==> config.mk <==
export PLATFORM = asap7
export DESIGN_NAME = encout_ctrl
export DESIGN_NICKNAME = d
export VERILOG_FILES = /design/src/rtl/encout_ctrl.sv
export SDC_FILE = /design/constraint.sdc
export NUM_CORES = 1
export LEC_CHECK = 0
export BUFFER_PORTS_ARGS = -buffer_cell BUFx4_ASAP7_75t_R
export CAP_MARGIN = 5
export CORE_MARGIN = 2
export CORE_UTILIZATION = 35
export CORNER = TC
export DETAILED_ROUTE_END_ITERATION = 16
export PLACE_DENSITY = 0.63
export SYNTH_ARGS = -nofsm -noshare
export SYNTH_HDL_FRONTEND = slang
export SYNTH_SLANG_ARGS = --single-unit
==> constraint.sdc <==
# times in ps, capacitances in fF
create_clock -name i_pclk -period 730 [get_ports i_pclk]
set_input_delay 36.5 -clock i_pclk [delete_from_list [all_inputs] [get_ports i_pclk]]
set_output_delay 36.5 -clock i_pclk [all_outputs]
set_load 1 [all_outputs]
==> src/rtl/encout_ctrl.sv <==
// Encoder-output sequencing controller: turns register strobes into a burst
// of quadrature A/B edges at a programmed rate, tracks a wrapping position
// counter and reports busy/done/remaining-edge status back to the registers.
module encout_ctrl #(
    parameter int CW = 16
) (
    input  logic          i_pclk,
    input  logic          i_prst,
    input  logic          i_en,
    input  logic          i_dir,
    input  logic [CW-1:0] i_period,
    input  logic          i_str,
    input  logic [CW-1:0] i_outcnt,
    input  logic [CW-1:0] i_posmax,
    input  logic          i_pos_we,
    input  logic [CW-1:0] i_pos_wdata,
    output logic          o_enc_a,
    output logic          o_enc_b,
    output logic [CW-1:0] o_poscnt,
    output logic [CW-1:0] o_remain,
    output logic          o_busy,
    output logic          o_done
);

    localparam logic [CW-1:0] ONE = {{(CW-1){1'b0}}, 1'b1};

    typedef enum logic [0:0] {
        IDLE = 1'b0,
        RUN  = 1'b1
    } state_t;

    state_t        state_q, state_d;
    logic [CW-1:0] div_q, div_d;
    logic [CW-1:0] poscnt_q, poscnt_d;
    logic [CW-1:0] remain_q, remain_d;
    logic [1:0]    phase_q, phase_d;
    logic          enc_a_q, enc_b_q;
    logic          done_q, done_d;

    logic [CW-1:0] peff_m1;
    logic          start;
    logic          abort;
    logic          edge_hit;

    // Position step with wrap modulo POSMAX+1; values already above POSMAX
    // (possible after a direct POSCNT write) wrap to 0 on the next up step.
    function automatic logic [CW-1:0] pos_step(input logic [CW-1:0] pos,
                                               input logic [CW-1:0] pmax,
                                               input logic          down);
        logic [CW-1:0] r;
        if (down) begin
            r = (pos == '0) ? pmax : pos - ONE;
        end else begin
            r = (pos >= pmax) ? '0 : pos + ONE;
        end
        return r;
    endfunction

    // Quadrature phase advances +1 (up) or -1 (down) modulo 4.
    function automatic logic [1:0] phase_step(input logic [1:0] p,
                                              input logic       down);
        return down ? (p - 2'd1) : (p + 2'd1);
    endfunction

    // A is high in phases 1 and 2.
    function automatic logic phase_to_a(input logic [1:0] p);
        return (p == 2'd1) || (p == 2'd2);
    endfunction

    // B is high in phases 2 and 3.
    function automatic logic phase_to_b(input logic [1:0] p);
        return (p == 2'd2) || (p == 2'd3);
    endfunction

    // Effective period minus one; a programmed period of 0 behaves as 1.
    // The divider compare uses >= so that shrinking the live period mid-count
    // fires the edge immediately rather than letting the divider run away.
    always_comb begin
        peff_m1  = (i_period == '0) ? '0 : (i_period - ONE);
        start    = (state_q == IDLE) && i_str && i_en && (i_outcnt != '0);
        abort    = (state_q == RUN) && !i_en;
        edge_hit = (state_q == RUN) && (div_q >= peff_m1);
    end

    // Next-state and datapath update; abort wins over a coincident edge and
    // a POSCNT write wins over a coincident position step.
    always_comb begin
        state_d  = state_q;
        div_d    = div_q;
        phase_d  = phase_q;
        poscnt_d = poscnt_q;
        remain_d = remain_q;
        done_d   = 1'b0;

        case (state_q)
            IDLE: begin
                if (start) begin
                    state_d  = RUN;
                    div_d    = '0;
                    remain_d = i_outcnt;
                end
            end
            RUN: begin
                if (abort) begin
                    state_d = IDLE;
                end else if (edge_hit) begin
                    div_d    = '0;
                    phase_d  = phase_step(phase_q, i_dir);
                    poscnt_d = pos_step(poscnt_q, i_posmax, i_dir);
                    remain_d = remain_q - ONE;
                    if (remain_q == ONE) begin
                        state_d = IDLE;
                        done_d  = 1'b1;
                    end
                end else begin
                    div_d = div_q + ONE;
                end
            end
            default: begin
                state_d = IDLE;
            end
        endcase

        if (i_pos_we) begin
            poscnt_d = i_pos_wdata;
        end
    end

    // State, counters and registered A/B outputs; reset clears everything.
    always_ff @(posedge i_pclk) begin
        if (i_prst) begin
            state_q  <= IDLE;
            div_q    <= '0;
            phase_q  <= 2'd0;
            poscnt_q <= '0;
            remain_q <= '0;
            enc_a_q  <= 1'b0;
            enc_b_q  <= 1'b0;
            done_q   <= 1'b0;
        end else begin
            state_q  <= state_d;
            div_q    <= div_d;
            phase_q  <= phase_d;
            poscnt_q <= poscnt_d;
            remain_q <= remain_d;
            enc_a_q  <= phase_to_a(phase_d);
            enc_b_q  <= phase_to_b(phase_d);
            done_q   <= done_d;
        end
    end

    assign o_enc_a  = enc_a_q;
    assign o_enc_b  = enc_b_q;
    assign o_poscnt = poscnt_q;
    assign o_remain = remain_q;
    assign o_busy   = (state_q == RUN);
    assign o_done   = done_q;

endmodule

==> impl_results.html, run 1 <==
<table>
<tr><th>Metric</th><th>Value</th></tr>
<tr><th colspan="2">Clocking</th></tr>
<tr><td>Clock root buffer master</td><td>BUFx4</td></tr>
<tr><td>H-tree depth</td><td>2</td></tr>
<tr><td>Sinks on the clock net</td><td>53</td></tr>
<tr><td>Max Buffers Root-to-Sink</td><td>2</td></tr>
<tr><td>Post-cts sizing count</td><td>0</td></tr>
<tr><td>Clock tree from TritonCTS</td><td>built</td></tr>
<tr><td>Clock latency of the later-clocked register in the worst-skew pair</td><td>64 ps</td></tr>
<tr><td>Clock transition at the registers of the reported paths</td><td>31 ps</td></tr>
<tr><td>Clock buffer count from CTS</td><td>5</td></tr>
<tr><th colspan="2">Finish</th></tr>
<tr><td>Number of nets in the final layout</td><td>777</td></tr>
<tr><td>Final-layout fill cell count</td><td>1,026</td></tr>
<tr><td>Share of layout cells above drive strength 1</td><td>42.8%</td></tr>
<tr><td>Cell Count, Final, Fillers Out</td><td>812</td></tr>
<tr><td>Ant diodes</td><td>0</td></tr>
<tr><td>P&amp;R area growth vs syn</td><td>16.6%</td></tr>
<tr><th colspan="2">Floorplanning</th></tr>
<tr><td>Core region area</td><td>200 um^2</td></tr>
<tr><td>Initial cell density of the core</td><td>between 30% and 40%</td></tr>
<tr><td>Die area</td><td>337 um^2</td></tr>
<tr><td>Number of placement rows</td><td>52</td></tr>
<tr><td>Num ports</td><td>about 110</td></tr>
<tr><td>Die height</td><td>roughly 18 um</td></tr>
<tr><td>Die span in x</td><td>~18 um</td></tr>
<tr><th colspan="2">Placed design</th></tr>
<tr><td>RD Place Congestion</td><td>0.541</td></tr>
<tr><td>Total half-perimeter wirelength after legalization and detailed placement</td><td>between 1 and 1.5 mm</td></tr>
<tr><td>Instance count after placement with tap cells included</td><td>about 800</td></tr>
<tr><td># port buffers</td><td>about 110</td></tr>
<tr><td>Setup Slack @ Placement</td><td>between 150 and 200 ps</td></tr>
<tr><th colspan="2">Power and ir drop</th></tr>
<tr><td>Leakage</td><td>between 70 and 80 nW</td></tr>
<tr><td>Power Density</td><td>between 3000 and 4000 nW/um^2</td></tr>
<tr><td>IR drop worst, VDD</td><td>between 1 and 1.5 mV</td></tr>
<tr><td>Overall Power</td><td>around 0.26 mW</td></tr>
<tr><th colspan="2">Synthesis</th></tr>
<tr><td>Net Count, Synth</td><td>706</td></tr>
<tr><td>Netlist Area Pre-Place</td><td>between 70 and 80 um^2</td></tr>
<tr><td>Sequential cell area fraction in the yosys report</td><td>between 20% and 30%</td></tr>
<tr><td>Most area-hungry cell type in the Yosys netlist</td><td>DFFHQNx1</td></tr>
<tr><td>Proportion of netlist area held by the largest area contributor</td><td>21.4%</td></tr>
<tr><td>Distinct cell type count of the synthesized netlist</td><td>36</td></tr>
<tr><td>#FFs+latches synth</td><td>53</td></tr>
<tr><td>Predominant post-synthesis flop cell</td><td>DFFHQNx1</td></tr>
<tr><td>Synthesized instance count</td><td>636</td></tr>
<tr><td>Async S/R FF share, synth</td><td>0%</td></tr>
<tr><td>Area contributors post-synth</td><td>DFFHQNx1 (21%), AND3x1 (6.4%), OA211x2 (6.0%)</td></tr>
<tr><td>Average size of a mapped cell</td><td>~0.11 um^2</td></tr>
<tr><td>Synth warn</td><td>1</td></tr>
<tr><th colspan="2">Routing</th></tr>
<tr><td>Post-detailed-routing wire length</td><td>between 1.5 and 2 mm</td></tr>
<tr><td>Via count</td><td>~6,200</td></tr>
<tr><td>Remaining DRCs</td><td>0</td></tr>
<tr><td>Count of TritonRoute iterations in the first routing pass</td><td>4</td></tr>
<tr><td>First DRT Iteration DRCs</td><td>145</td></tr>
<tr><td>Antenna Nets Post-Route</td><td>0</td></tr>
<tr><td>Vias per cell</td><td>about 7.7</td></tr>
<tr><td>Wire per inst</td><td>about 2.3 um</td></tr>
<tr><th colspan="2">STA</th></tr>
<tr><td>Hold violation total from the final report</td><td>0</td></tr>
<tr><td>Worst-case clock skew</td><td>between 6 and 7 ps</td></tr>
<tr><td>Post-route worst setup slack</td><td>219 ps</td></tr>
<tr><td>Highest Clock Rate</td><td>1960 MHz</td></tr>
<tr><td>Minimum clock period</td><td>511 ps</td></tr>
<tr><td>Setup repair after global routing missed its margin</td><td>no</td></tr>
<tr><td>Final count of negative-setup-slack endpoints</td><td>0</td></tr>
<tr><td>Rel. slew slack</td><td>56.6%</td></tr>
<tr><td>Slew at the pin closest to its max-slew limit</td><td>roughly 140 ps</td></tr>
<tr><td>Period utilisation layout</td><td>70.0%</td></tr>
<tr><td>Setup_tns</td><td>0 ps</td></tr>
<tr><td>Max-slew violation total from the final report</td><td>0</td></tr>
<tr><th colspan="2">Job</th></tr>
<tr><td>Max-capacitance violation count</td><td>0</td></tr>
<tr><th colspan="2">Critical path</th></tr>
<tr><td>Buffers plus inverters on the worst setup path</td><td>2</td></tr>
<tr><td>Cell class contributing the biggest share of worst-path delay</td><td>simple AND/OR/NAND/NOR gates</td></tr>
<tr><td>Signal arrival time at the worst endpoint</td><td>between 500 and 600 ps</td></tr>
<tr><td>Startpoint of the lowest-slack register-to-register path</td><td>o_poscnt[3]</td></tr>
<tr><td>Reg2Reg Setup Slack</td><td>roughly 220 ps</td></tr>
<tr><td>Slowest library cell on the worst path</td><td>OR3x2</td></tr>
<tr><td>Cell mode on critical path</td><td>OA211x2</td></tr>
<tr><td>Largest incremental delay on the critical path</td><td>71 ps</td></tr>
<tr><td>Nature of the critical path startpoint</td><td>input port</td></tr>
<tr><td>Largest driver fanout on the critical path</td><td>15</td></tr>
<tr><td>Cell count of the worst reg-to-reg path</td><td>10</td></tr>
<tr><td>Worst endpoint required time</td><td>approximately 800 ps</td></tr>
<tr><td>Type of the worst setup path</td><td>input port to flop</td></tr>
<tr><td>Critical R2R Capture</td><td>o_poscnt[0]</td></tr>
<tr><td>Critical path cell sequence</td><td>BUFx4 &gt; OR4x1 &gt; OR3x2 &gt; OR4x1 &gt; AO21x1 &gt; OA211x2 &gt; AO21x1 &gt; OA211x2 &gt; BUFx3 &gt; OR5x1 &gt; OA211x2 &gt; OA211x2</td></tr>
<tr><td>Endpoint kind of the worst setup timing path</td><td>flop</td></tr>
<tr><th colspan="2">Global routing</th></tr>
<tr><td>Total global-route track usage</td><td>6.48%</td></tr>
<tr><td>Remaining Overflow, GRT</td><td>0</td></tr>
<tr><td>Global-route wire length before repair</td><td>roughly 2.9 mm</td></tr>
<tr><td>Via count of the first global-routing pass</td><td>between 5,000 and 6,000</td></tr>
<tr><td>Maximum number of pins on one net before global-route repair</td><td>38</td></tr>
<tr><th colspan="2">Worst hold path</th></tr>
<tr><td>Worst-case hold path end point</td><td>o_poscnt[10]</td></tr>
<tr><td>Worst hold path class</td><td>input port to flop</td></tr>
<tr><td>Hold Path Depth</td><td>3</td></tr>
<tr><td>Startpoint of the most critical hold path</td><td>i_pos_wdata[10]</td></tr>
<tr><th colspan="2">Outcome</th></tr>
<tr><td>Status</td><td>completed</td></tr>
</table>
## cells in the mapped netlist, types with 6 or more instances
cell and number:
NOR2x1 16, AOI21x1 18, DFFHQNx1 53, OR5x1 8, OR2x2 32, AO221x1 14, XOR2x2 10, INVx1 59
AND3x1 53, OR3x1 33, OR4x1 22, XNOR2x2 21, NAND2x1 37, AND2x2 27, OA211x2 37, AO21x1 44
OA21x2 42, OAI21x1 12, AND4x1 15, OA22x2 6, BUFx2 41
## power by group
| group | switching (mW) | leakage, nW | internal (mW) | total [mW] |
|---|---|---|---|---|
| clock network | 0.0304 | 2.10 | 0.0410 | 0.0714 |
| logic | 0.0382 | 63.3 | 0.0495 | 0.0877 |
| registers | 0.00846 | 11.8 | 0.0908 | 0.0993 |
## how the worst max path moves through the flow
stage | from | to | slack (ps) | cells after the start
final | i_period[2] | o_remain[1] | 219 | 12
after global routing | i_period[2] | o_remain[1] | 208 | 12
after CTS | i_period[2] | o_remain[1] | 223 | 12
after detailed placement | i_period[2] | o_remain[1] | 154 | 12
after global placement | i_period[2] | o_remain[1] | 164 | 12
after floorplan | i_period[3] | o_poscnt[8] | 273 | 14
## per-stage QoR
| step | hold slack, ps | cell area [um^2] | utilization (%) |
|---|---|---|---|
| 2_1_floorplan | 46.0 | 72.2 | - |
| 3_3_place_gp | 72.0 | 82.6 | 41.3 |
| 3_5_place_dp | 72.1 | 82.6 | 41.3 |
| 4_1_cts | 4.27 | 84.1 | 42.0 |
| 5_1_grt | 2.01 | 84.1 | 42.0 |
| 6_report | 5.69 | 84.1 | 42.0 |
## layout make-up
cell class	instances	area, um^2	area share (%)
well taps	104	3.03	3.60
inverters	59	2.58	3.07
multi-input cells	476	50.3	59.8
repair buffers	112	11.3	13.4
flip-flops and latches	53	15.5	18.4
clock buffers	8	1.46	1.73
## state kept, by name, summed over array words and instances, names as in the netlist
register,flops
o_done,1
o_poscnt,16
o_enc_a,1
o_remain,16
div_q,16
o_busy,1
phase_q,2
## worst min-delay path: cells and delay by family
| family | cells | cell delay, ps |
|---|---|---|
| compound gates | 2 | 24 |
| buf+inv | 1 | 22 |
## layer usage
metal	track usage, %	vias to the layer above	routed length [um]
M1	-	2429	-
M2	14.4	3348	733
M3	12.7	395	908
M4	2.45	67	179
M5	1.95	0	75
M6	0	0	0
M7	0	-	0
## cell families (layout without fill, tap and decap cells)
logic type | Yosys count | in the layout | share of synthesized area [%]
fa+ha+maj | 3 | 3 | 0.546
flops | 53 | 53 | 21.4
simple gates | 251 | 251 | 32.0
compound gates | 191 | 191 | 30.2
xor+xnor | 31 | 31 | 6.89
buf+inv | 107 | 179 | 8.89
## layout by cell type, fill, tap and decap left out, types with 3 or more instances in the layout
cell	instances
OA21x2	42
NAND2x1	37
OR4x1	22
AOI21x1	18
DFFHQNx1	53
AND4x1	15
AOI22x1	4
NAND3x1	3
OR5x1	8
AND3x1	53
INVx1	59
AO22x1	4
OA22x2	6
OR2x2	32
AOI211x1	4
OA211x2	37
NOR2x1	16
XNOR2x2	21
MAJx2	3
XOR2x2	10
OAI21x1	12
AND5x1	3
AND2x2	27
AO221x1	14
BUFx3	6
BUFx4	110
OR3x1	33
AO21x1	44
## repair_timing
item                                   in CTS  in global routing
setup buffers                               0                  0
endpoints found under the hold margin       4                  0
hold buffers                                1                  0
Note: power is estimated with default switching activity, not from simulation.
==> inputs of run 2 (changes only) <==
- ABC_AREA: default -> 1
- PLACE_DENSITY: 0.63 -> 0.65
- clock period: 730 -> 440 ps (I/O delays scaled with it)
==> run 2 against run 1 <==
Net effect:
- non-clock buffer count up 36
- setup slack worse by 200 ps
- critical path depth rose by 3
- die area increased by 8.7%
- power up 68%
- count of clock-buffer cells in the layout fell by 3
- flip-flop and latch count is the same
- clock power increased by 13%
- register-to-register slack worse by 200 ps
- largest cell class unchanged
- largest power group is now combinational cells
==> impl_results.html, run 2 <==
<table>
<tr><th>Metric</th><th>Value</th></tr>
<tr><th colspan="2">Synthesis</th></tr>
<tr><td>Proportion of netlist area held by the largest area contributor</td><td>about 19%</td></tr>
<tr><td>Netlist Area Pre-Place</td><td>80.2 um^2</td></tr>
<tr><td>Dominant cell by count in the synthesized netlist</td><td>INVx1</td></tr>
<tr><td>Commonest cells in the netlist</td><td>INVx1 (101), NOR2x1 (82), AOI21x1 (61)</td></tr>
<tr><td>Synthesized instance count</td><td>~700</td></tr>
<tr><td>Predominant post-synthesis flop cell</td><td>DFFHQNx1</td></tr>
<tr><td>Most area-hungry cell type in the Yosys netlist</td><td>DFFHQNx1</td></tr>
<tr><td>Average size of a mapped cell</td><td>0.112 um^2</td></tr>
<tr><td>Async S/R FF share, synth</td><td>0%</td></tr>
<tr><td>Net Count, Synth</td><td>788</td></tr>
<tr><td>#FFs+latches synth</td><td>53</td></tr>
<tr><td>Synth warn</td><td>1</td></tr>
<tr><td>Area contributors post-synth</td><td>DFFHQNx1 (19%), NOR2x1 (8.9%), AOI21x1 (8.9%)</td></tr>
<tr><td>Sequential cell area fraction in the yosys report</td><td>between 10% and 20%</td></tr>
<tr><td>Distinct cell type count of the synthesized netlist</td><td>37</td></tr>
<tr><th colspan="2">Critical path</th></tr>
<tr><td>Buffers plus inverters on the worst setup path</td><td>1</td></tr>
<tr><td>Largest driver fanout on the critical path</td><td>5</td></tr>
<tr><td>Cell class contributing the biggest share of worst-path delay</td><td>simple AND/OR/NAND/NOR gates</td></tr>
<tr><td>Endpoint kind of the worst setup timing path</td><td>flop</td></tr>
<tr><td>Worst endpoint required time</td><td>about 500 ps</td></tr>
<tr><td>Cell mode on critical path</td><td>NAND2x1</td></tr>
<tr><td>Type of the worst setup path</td><td>flop to flop</td></tr>
<tr><td>Signal arrival time at the worst endpoint</td><td>around 470 ps</td></tr>
<tr><td>Slowest library cell on the worst path</td><td>DFFHQNx1</td></tr>
<tr><td>Critical path cell sequence</td><td>NAND2x2 &gt; NOR2x1 &gt; NAND2x1 &gt; NOR2x1 &gt; NAND3x1 &gt; NOR3x1 &gt; NAND3x2 &gt; NOR2x2 &gt; NAND3x1 &gt; BUFx3 &gt; AND2x2 &gt; OAI21x1 &gt; NAND2x1 &gt; NAND2x1 &gt; AOI21x1</td></tr>
<tr><td>Largest incremental delay on the critical path</td><td>~66 ps</td></tr>
<tr><td>Nature of the critical path startpoint</td><td>flop</td></tr>
<tr><th colspan="2">Floorplanning</th></tr>
<tr><td>Num ports</td><td>106</td></tr>
<tr><td>Number of placement rows</td><td>55</td></tr>
<tr><td>Die span in x</td><td>between 15 and 20 um</td></tr>
<tr><td>Die height</td><td>between 15 and 20 um</td></tr>
<tr><td>Die area</td><td>approximately 370 um^2</td></tr>
<tr><td>Core region area</td><td>between 200 and 250 um^2</td></tr>
<tr><td>Initial cell density of the core</td><td>a little over a third</td></tr>
<tr><th colspan="2">Global routing</th></tr>
<tr><td>Maximum number of pins on one net before global-route repair</td><td>38</td></tr>
<tr><td>Remaining Overflow, GRT</td><td>0</td></tr>
<tr><td>Total global-route track usage</td><td>slightly below 6%</td></tr>
<tr><td>Global-route wire length before repair</td><td>2.84 mm</td></tr>
<tr><td>Via count of the first global-routing pass</td><td>5,771</td></tr>
<tr><th colspan="2">Finish</th></tr>
<tr><td>Highest-count cells in the layout ignoring fill and taps</td><td>BUFx4 (110), INVx1 (101), NOR2x1 (82)</td></tr>
<tr><td>Ant diodes</td><td>0</td></tr>
<tr><td>Post-layout util</td><td>42.8%</td></tr>
<tr><td>Final-layout fill cell count</td><td>1,169</td></tr>
<tr><td>P&amp;R area growth vs syn</td><td>19.5%</td></tr>
<tr><td>Share of layout cells above drive strength 1</td><td>36.5%</td></tr>
<tr><td>Final non-filler cell area</td><td>95.9 um^2</td></tr>
<tr><td>Most common library cell in the layout ignoring fill and taps</td><td>BUFx4</td></tr>
<tr><td>Number of nets in the final layout</td><td>around 900</td></tr>
<tr><th colspan="2">Clocking</th></tr>
<tr><td>Clock latency of the later-clocked register in the worst-skew pair</td><td>~64 ps</td></tr>
<tr><td>Sinks on the clock net</td><td>53</td></tr>
<tr><td>H-tree depth</td><td>2</td></tr>
<tr><td>Clock transition at the registers of the reported paths</td><td>32 ps</td></tr>
<tr><td>Max Buffers Root-to-Sink</td><td>2</td></tr>
<tr><td>Clock buffer count from CTS</td><td>5</td></tr>
<tr><td>Clock root buffer master</td><td>BUFx4</td></tr>
<tr><td>Clock tree from TritonCTS</td><td>built</td></tr>
<tr><th colspan="2">Placed design</th></tr>
<tr><td># port buffers</td><td>105</td></tr>
<tr><td>Setup Slack @ Placement</td><td>7.43 ps</td></tr>
<tr><td>Total half-perimeter wirelength after legalization and detailed placement</td><td>1.45 mm</td></tr>
<tr><td>RD Place Congestion</td><td>about 0.55</td></tr>
<tr><td>Cell area after placement</td><td>93.3 um^2</td></tr>
<tr><th colspan="2">STA</th></tr>
<tr><td>Slew at the pin closest to its max-slew limit</td><td>between 150 and 200 ps</td></tr>
<tr><td>Post-route worst setup slack</td><td>18.9 ps</td></tr>
<tr><td>Rel. slew slack</td><td>between 30 and 40%</td></tr>
<tr><td>Final count of negative-setup-slack endpoints</td><td>0</td></tr>
<tr><td>Max-slew violation total from the final report</td><td>0</td></tr>
<tr><td>Minimum clock period</td><td>approximately 420 ps</td></tr>
<tr><td>Highest Clock Rate</td><td>~2400 MHz</td></tr>
<tr><td>Hold violation total from the final report</td><td>0</td></tr>
<tr><td>Period utilisation layout</td><td>95.7%</td></tr>
<tr><td>Worst-case clock skew</td><td>roughly 5.3 ps</td></tr>
<tr><th colspan="2">Worst hold path</th></tr>
<tr><td>Worst hold path class</td><td>input port to flop</td></tr>
<tr><th colspan="2">Power and ir drop</th></tr>
<tr><td>Clk pwr share</td><td>a little under a fifth</td></tr>
<tr><td>Fraction of power spent switching nets</td><td>36.8%</td></tr>
<tr><td>Share of power burned in combinational logic</td><td>43.9%</td></tr>
<tr><td>Pint</td><td>~0.27 mW</td></tr>
<tr><td>IR drop worst, VDD</td><td>roughly 1.4 mV</td></tr>
<tr><td>Leakage</td><td>83.0 nW</td></tr>
<tr><td>Sequential Power Share</td><td>37.5%</td></tr>
<tr><td>Power Density</td><td>between 4000 and 5000 nW/um^2</td></tr>
<tr><td>Sw Pwr</td><td>around 0.16 mW</td></tr>
<tr><th colspan="2">Routing</th></tr>
<tr><td>Remaining DRCs</td><td>0</td></tr>
<tr><td>Wire per inst</td><td>between 1.5 and 2 um</td></tr>
<tr><td>Length of routed M4 wiring</td><td>between 150 and 200 um</td></tr>
<tr><td>M2 layer wirelength in the final routing</td><td>between 700 and 800 um</td></tr>
<tr><td>Antenna Nets Post-Route</td><td>0</td></tr>
<tr><td>Via count</td><td>6,137</td></tr>
<tr><td>Count of TritonRoute iterations in the first routing pass</td><td>4</td></tr>
<tr><td>Post-detailed-routing wire length</td><td>between 1.5 and 2 mm</td></tr>
<tr><td>Wire length on M3</td><td>roughly 780 um</td></tr>
<tr><td>Vias per cell</td><td>~6.5</td></tr>
<tr><td>First DRT Iteration DRCs</td><td>89</td></tr>
<tr><th colspan="2">Outcome</th></tr>
<tr><td>Status</td><td>completed</td></tr>
<tr><th colspan="2">Job</th></tr>
<tr><td>Max-capacitance violation count</td><td>0</td></tr>
</table>
==> run 2: cell count changes in the layout (fill, tap and decap cells not counted), sizes merged, moves of 25 or more <==
cell / before / now
NOR2: 16 / 90
INV: 59 / 105
OAI21: 12 / 56
AOI21: 18 / 61
OA211: 37 / 1
AND3: 53 / 19
BUF: 120 / 153
OR2: 32 / 4
XOR2: 10 / 37
NAND2: 37 / 63
OR3: 34 / 9
==> run 2: through the flow <==
| step | TNS (ps) | hold WS (ps) | power [mW] | cells |
|---|---|---|---|---|
| final | 0 | 1.91 | 0.435 | 948 |
| after CTS | 0 | 0.0834 | 0.435 | 937 |
| after global routing | -0.619 | 0.118 | 0.452 | 948 |
| after detailed placement | 0 | 53.7 | 0.356 | 922 |
| after global placement | 0 | 53.6 | 0.355 | 922 |
| after floorplan | 0 | 29.0 | 0.308 | 718 |
==> run 2: worst paths after layout <==
check                           slack (ps)            start           end  depth (start not counted)
worst max-delay path                    19      o_poscnt[0]   o_poscnt[4]                         15
worst min-delay path                     2  i_pos_wdata[12]  o_poscnt[12]                          5
worst max register to register          19      o_poscnt[0]   o_poscnt[4]                         15
worst min register to register          53        div_q[15]     div_q[15]                          1
==> run 2: area by class of cell <==
type	instances	area [um^2]	share of cell area, %
clock buffer	5	0.510	0.532
clock inverter	3	0.525	0.548
inverter	103	4.53	4.73
multi-input combinational	526	57.1	59.6
sequential	53	15.5	16.1
tap	110	3.21	3.35
timing repair buffer	148	14.5	15.1
==> run 2: cells by family (layout without fill, tap and decap cells) <==
group                    count (synthesis)  count (layout)  share of synthesized area (%)
AO/OA/AOI/OAI                          208             208                           28.4
AND/OR/NAND/NOR                        274             274                           34.1
flip-flops                              53              53                           19.3
XOR/XNOR                                39              39                           7.81
buffers and inverters                  139             259                           9.56
adder cells (fa/ha/maj)                  5               5                          0.818
==> run 2: metal layers <==
| layer | vias to the layer above | global-route usage, % | part of all wire (%) |
|---|---|---|---|
| M1 | 2580 | - | - |
| M2 | 3229 | 14.1 | 43 |
| M3 | 280 | 10.6 | 44 |
| M4 | 48 | 2.59 | 9.7 |
| M5 | 0 | 1.19 | 3.1 |
| M6 | 0 | 0 | 0 |
| M7 | - | 0 | 0 |
==> run 2: worst register-to-register path, delay by kind of cell, from the launching register on <==
family / cells / stage delay (ps)
AOI/OAI and AO/OA: 2 / 23
buffers and inverters: 1 / 28
DFF: 1 / 66
and+or+nand+nor: 12 / 290
==> run 2: power groups by stage <==
stage	sequential [mW]	combinational [mW]	clock, mW
6_report	0.163	0.191	0.0810
3_5_place_dp	0.169	0.187	0
4_1_cts	0.163	0.188	0.0836
2_1_floorplan	0.165	0.143	0
5_1_grt	0.164	0.201	0.0874
3_3_place_gp	0.169	0.186	0
==> run 2: repair_timing <==
action	4_1_cts	5_1_grt
hold buffers	7	2
setup endpoints to repair	0	11
setup buffers	0	9
hold endpoints to repair	10	2
gates resized for setup	0	1
==> inputs of run 3 (changes only) <==
- HOLD_SLACK_MARGIN: default -> 10.0
==> run 3 against run 2 <==
Net effect:
- count of clock-buffer cells in the layout unchanged
- sequential power about the same
- hold slack improved by 10 ps
- critical path depth unchanged
- largest power group unchanged
- highest routed layer unchanged
==> impl_results.html, run 3 (synthesis gave the netlist of run 2 again) <==
<table>
<tr><th>Metric</th><th>Value</th></tr>
<tr><th colspan="2">Outcome</th></tr>
<tr><td>Status</td><td>completed</td></tr>
<tr><th colspan="2">Floorplanning</th></tr>
<tr><td>Die height</td><td>19.1 um</td></tr>
<tr><td>Die span in x</td><td>between 15 and 20 um</td></tr>
<tr><td>Num ports</td><td>about 110</td></tr>
<tr><td>Number of placement rows</td><td>55</td></tr>
<tr><td>Initial cell density of the core</td><td>about 36%</td></tr>
<tr><td>Die area</td><td>roughly 370 um^2</td></tr>
<tr><td>Core region area</td><td>between 200 and 250 um^2</td></tr>
<tr><th colspan="2">Power and ir drop</th></tr>
<tr><td>Fraction of power spent switching nets</td><td>roughly 37%</td></tr>
<tr><td>Sequential Power Share</td><td>a little under two fifths</td></tr>
<tr><td>Power Density</td><td>around 4500 nW/um^2</td></tr>
<tr><td>Sw Pwr</td><td>approximately 0.16 mW</td></tr>
<tr><td>Clk pwr share</td><td>between 15 and 20%</td></tr>
<tr><td>Share of power burned in combinational logic</td><td>between 40 and 50%</td></tr>
<tr><td>Pint</td><td>0.278 mW</td></tr>
<tr><td>IR drop worst, VDD</td><td>1.41 mV</td></tr>
<tr><td>Leakage</td><td>around 85 nW</td></tr>
<tr><th colspan="2">Clocking</th></tr>
<tr><td>Clock latency of the later-clocked register in the worst-skew pair</td><td>~64 ps</td></tr>
<tr><td>Clock tree from TritonCTS</td><td>built</td></tr>
<tr><td>H-tree depth</td><td>2</td></tr>
<tr><td>Sinks on the clock net</td><td>53</td></tr>
<tr><td>Max Buffers Root-to-Sink</td><td>2</td></tr>
<tr><td>Clock buffer count from CTS</td><td>5</td></tr>
<tr><td>Clock root buffer master</td><td>BUFx4</td></tr>
<tr><td>Clock transition at the registers of the reported paths</td><td>32 ps</td></tr>
<tr><th colspan="2">Critical path</th></tr>
<tr><td>Nature of the critical path startpoint</td><td>flop</td></tr>
<tr><td>Signal arrival time at the worst endpoint</td><td>approximately 470 ps</td></tr>
<tr><td>Type of the worst setup path</td><td>flop to flop</td></tr>
<tr><td>Largest driver fanout on the critical path</td><td>5</td></tr>
<tr><td>Cell count of the worst reg-to-reg path</td><td>15</td></tr>
<tr><td>Critical R2R Capture</td><td>o_poscnt[4]</td></tr>
<tr><td>Startpoint of the lowest-slack register-to-register path</td><td>o_poscnt[0]</td></tr>
<tr><td>Endpoint kind of the worst setup timing path</td><td>flop</td></tr>
<tr><td>Worst endpoint required time</td><td>~490 ps</td></tr>
<tr><td>Reg2Reg Setup Slack</td><td>18 ps</td></tr>
<tr><th colspan="2">Worst hold path</th></tr>
<tr><td>Hold Path Depth</td><td>3</td></tr>
<tr><td>Startpoint of the most critical hold path</td><td>i_prst</td></tr>
<tr><td>Worst hold path class</td><td>input port to flop</td></tr>
<tr><td>Worst-case hold path end point</td><td>o_poscnt[11]</td></tr>
<tr><th colspan="2">Routing</th></tr>
<tr><td>Remaining DRCs</td><td>0</td></tr>
<tr><td>Antenna Nets Post-Route</td><td>0</td></tr>
<tr><td>Wire per inst</td><td>around 1.8 um</td></tr>
<tr><td>Post-detailed-routing wire length</td><td>1.80 mm</td></tr>
<tr><td>First DRT Iteration DRCs</td><td>just over 90</td></tr>
<tr><td>Count of TritonRoute iterations in the first routing pass</td><td>4</td></tr>
<tr><td>Vias per cell</td><td>6.37</td></tr>
<tr><td>Via count</td><td>a little over 6,000</td></tr>
<tr><th colspan="2">STA</th></tr>
<tr><td>Minimum clock period</td><td>about 420 ps</td></tr>
<tr><td>Highest Clock Rate</td><td>between 2000 and 2500 MHz</td></tr>
<tr><td>Final count of negative-setup-slack endpoints</td><td>0</td></tr>
<tr><td>Period utilisation layout</td><td>between 90% and 100%</td></tr>
<tr><td>Hold slack final</td><td>12.3 ps</td></tr>
<tr><td>Slew at the pin closest to its max-slew limit</td><td>approximately 200 ps</td></tr>
<tr><td>Setup_tns</td><td>0 ps</td></tr>
<tr><td>Setup repair after global routing missed its margin</td><td>no</td></tr>
<tr><td>Worst-case clock skew</td><td>roughly 5.6 ps</td></tr>
<tr><td>Max-slew violation total from the final report</td><td>0</td></tr>
<tr><td>Rel. slew slack</td><td>a little under two fifths</td></tr>
<tr><td>Hold violation total from the final report</td><td>0</td></tr>
<tr><th colspan="2">Job</th></tr>
<tr><td>Max-capacitance violation count</td><td>0</td></tr>
<tr><th colspan="2">Placed design</th></tr>
<tr><td>Total half-perimeter wirelength after legalization and detailed placement</td><td>about 1.5 mm</td></tr>
<tr><td>Instance count after placement with tap cells included</td><td>~900</td></tr>
<tr><td># port buffers</td><td>about 110</td></tr>
<tr><td>Cell area after placement</td><td>about 93 um^2</td></tr>
<tr><td>RD Place Congestion</td><td>between 0.5 and 0.6</td></tr>
<tr><th colspan="2">Finish</th></tr>
<tr><td>Cell Count, Final, Fillers Out</td><td>between 900 and 1,000</td></tr>
<tr><td>Post-layout util</td><td>roughly 44%</td></tr>
<tr><td>Ant diodes</td><td>0</td></tr>
<tr><td>Most common library cell in the layout ignoring fill and taps</td><td>BUFx4</td></tr>
<tr><td>Share of layout cells above drive strength 1</td><td>around two fifths</td></tr>
<tr><td>Highest-count cells in the layout ignoring fill and taps</td><td>BUFx4 (110), INVx1 (101), NOR2x1 (82)</td></tr>
<tr><td>P&amp;R area growth vs syn</td><td>22.3%</td></tr>
<tr><td>Number of nets in the final layout</td><td>around 940</td></tr>
<tr><td>Final non-filler cell area</td><td>~98 um^2</td></tr>
<tr><td>Final-layout fill cell count</td><td>1,159</td></tr>
<tr><th colspan="2">Global routing</th></tr>
<tr><td>Global-route wire length before repair</td><td>2.89 mm</td></tr>
<tr><td>Maximum number of pins on one net before global-route repair</td><td>38</td></tr>
<tr><td>Total global-route track usage</td><td>slightly below 6%</td></tr>
<tr><td>Remaining Overflow, GRT</td><td>0</td></tr>
<tr><td>Via count of the first global-routing pass</td><td>roughly 6,000</td></tr>
</table>
-- run 3: per-layer routing --
metal	GRT usage, %	part of all wire (%)	vias up	wire, um
M7	0	0	-	0
M6	0	0	0	0
M5	1.27	3.2	0	57
M4	2.50	9.3	48	168
M3	10.8	45	275	802
M2	14.3	43	3267	773
M1	-	-	2637	-
-- run 3: area by class of cell --
cell class | count | area (um^2) | area share (%)
Inverter | 103 | 4.53 | 4.62
Timing Repair Buffer | 177 | 16.6 | 17.0
Tap cell | 110 | 3.21 | 3.27
Clock inverter | 3 | 0.525 | 0.535
Sequential cell | 53 | 15.5 | 15.8
Multi-Input combinational cell | 526 | 57.2 | 58.3
Clock buffer | 5 | 0.510 | 0.520
-- run 3: worst max-delay path by stage --
stage                      startpoint      endpoint  cells after the start
after floorplan           o_poscnt[2]  o_poscnt[11]                     15
after global placement    i_period[1]  o_remain[12]                     16
after detailed placement  i_period[1]  o_remain[11]                     16
after CTS                 o_poscnt[0]   o_poscnt[6]                     14
after global routing      o_poscnt[0]  o_poscnt[11]                     15
final                     o_poscnt[0]   o_poscnt[4]                     15
-- run 3: worst max-delay path, cell delays in order, from the launching register on --
cell      delay (ps)
DFFHQNx1          66
NAND2x2           23
NOR2x1            18
NAND2x1           21
NOR2x1            21
NAND3x1           29
NOR3x1            32
NAND3x2           39
NOR2x2            27
NAND3x1           23
BUFx3             28
AND2x2            23
OAI21x1           10
NAND2x1           18
NAND2x1           12
AOI21x1           12
-- run 3: repair_timing --
action,in CTS,in global routing
endpoints found under the hold margin,26,1
hold buffers,37,1
gates resized for setup,0,2
setup buffers,0,9
setup endpoints to repair,0,13
-- run 3: power groups by stage --
stage | combinational [mW] | sequential (mW) | clock, mW
global placement | 0.186 | 0.169 | 0
CTS | 0.193 | 0.163 | 0.0836
global route | 0.206 | 0.164 | 0.0874
detailed placement | 0.187 | 0.169 | 0
finish | 0.196 | 0.163 | 0.0809
floorplan | 0.143 | 0.165 | 0
-- run 3: metrics by stage --
step | worst slack (ps) | power [mW]
after global routing | 0.325 | 0.457
final | 18.1 | 0.440
after CTS | 6.04 | 0.439
after detailed placement | 7.43 | 0.356
after floorplan | 18.0 | 0.308
after global placement | 10.4 | 0.355
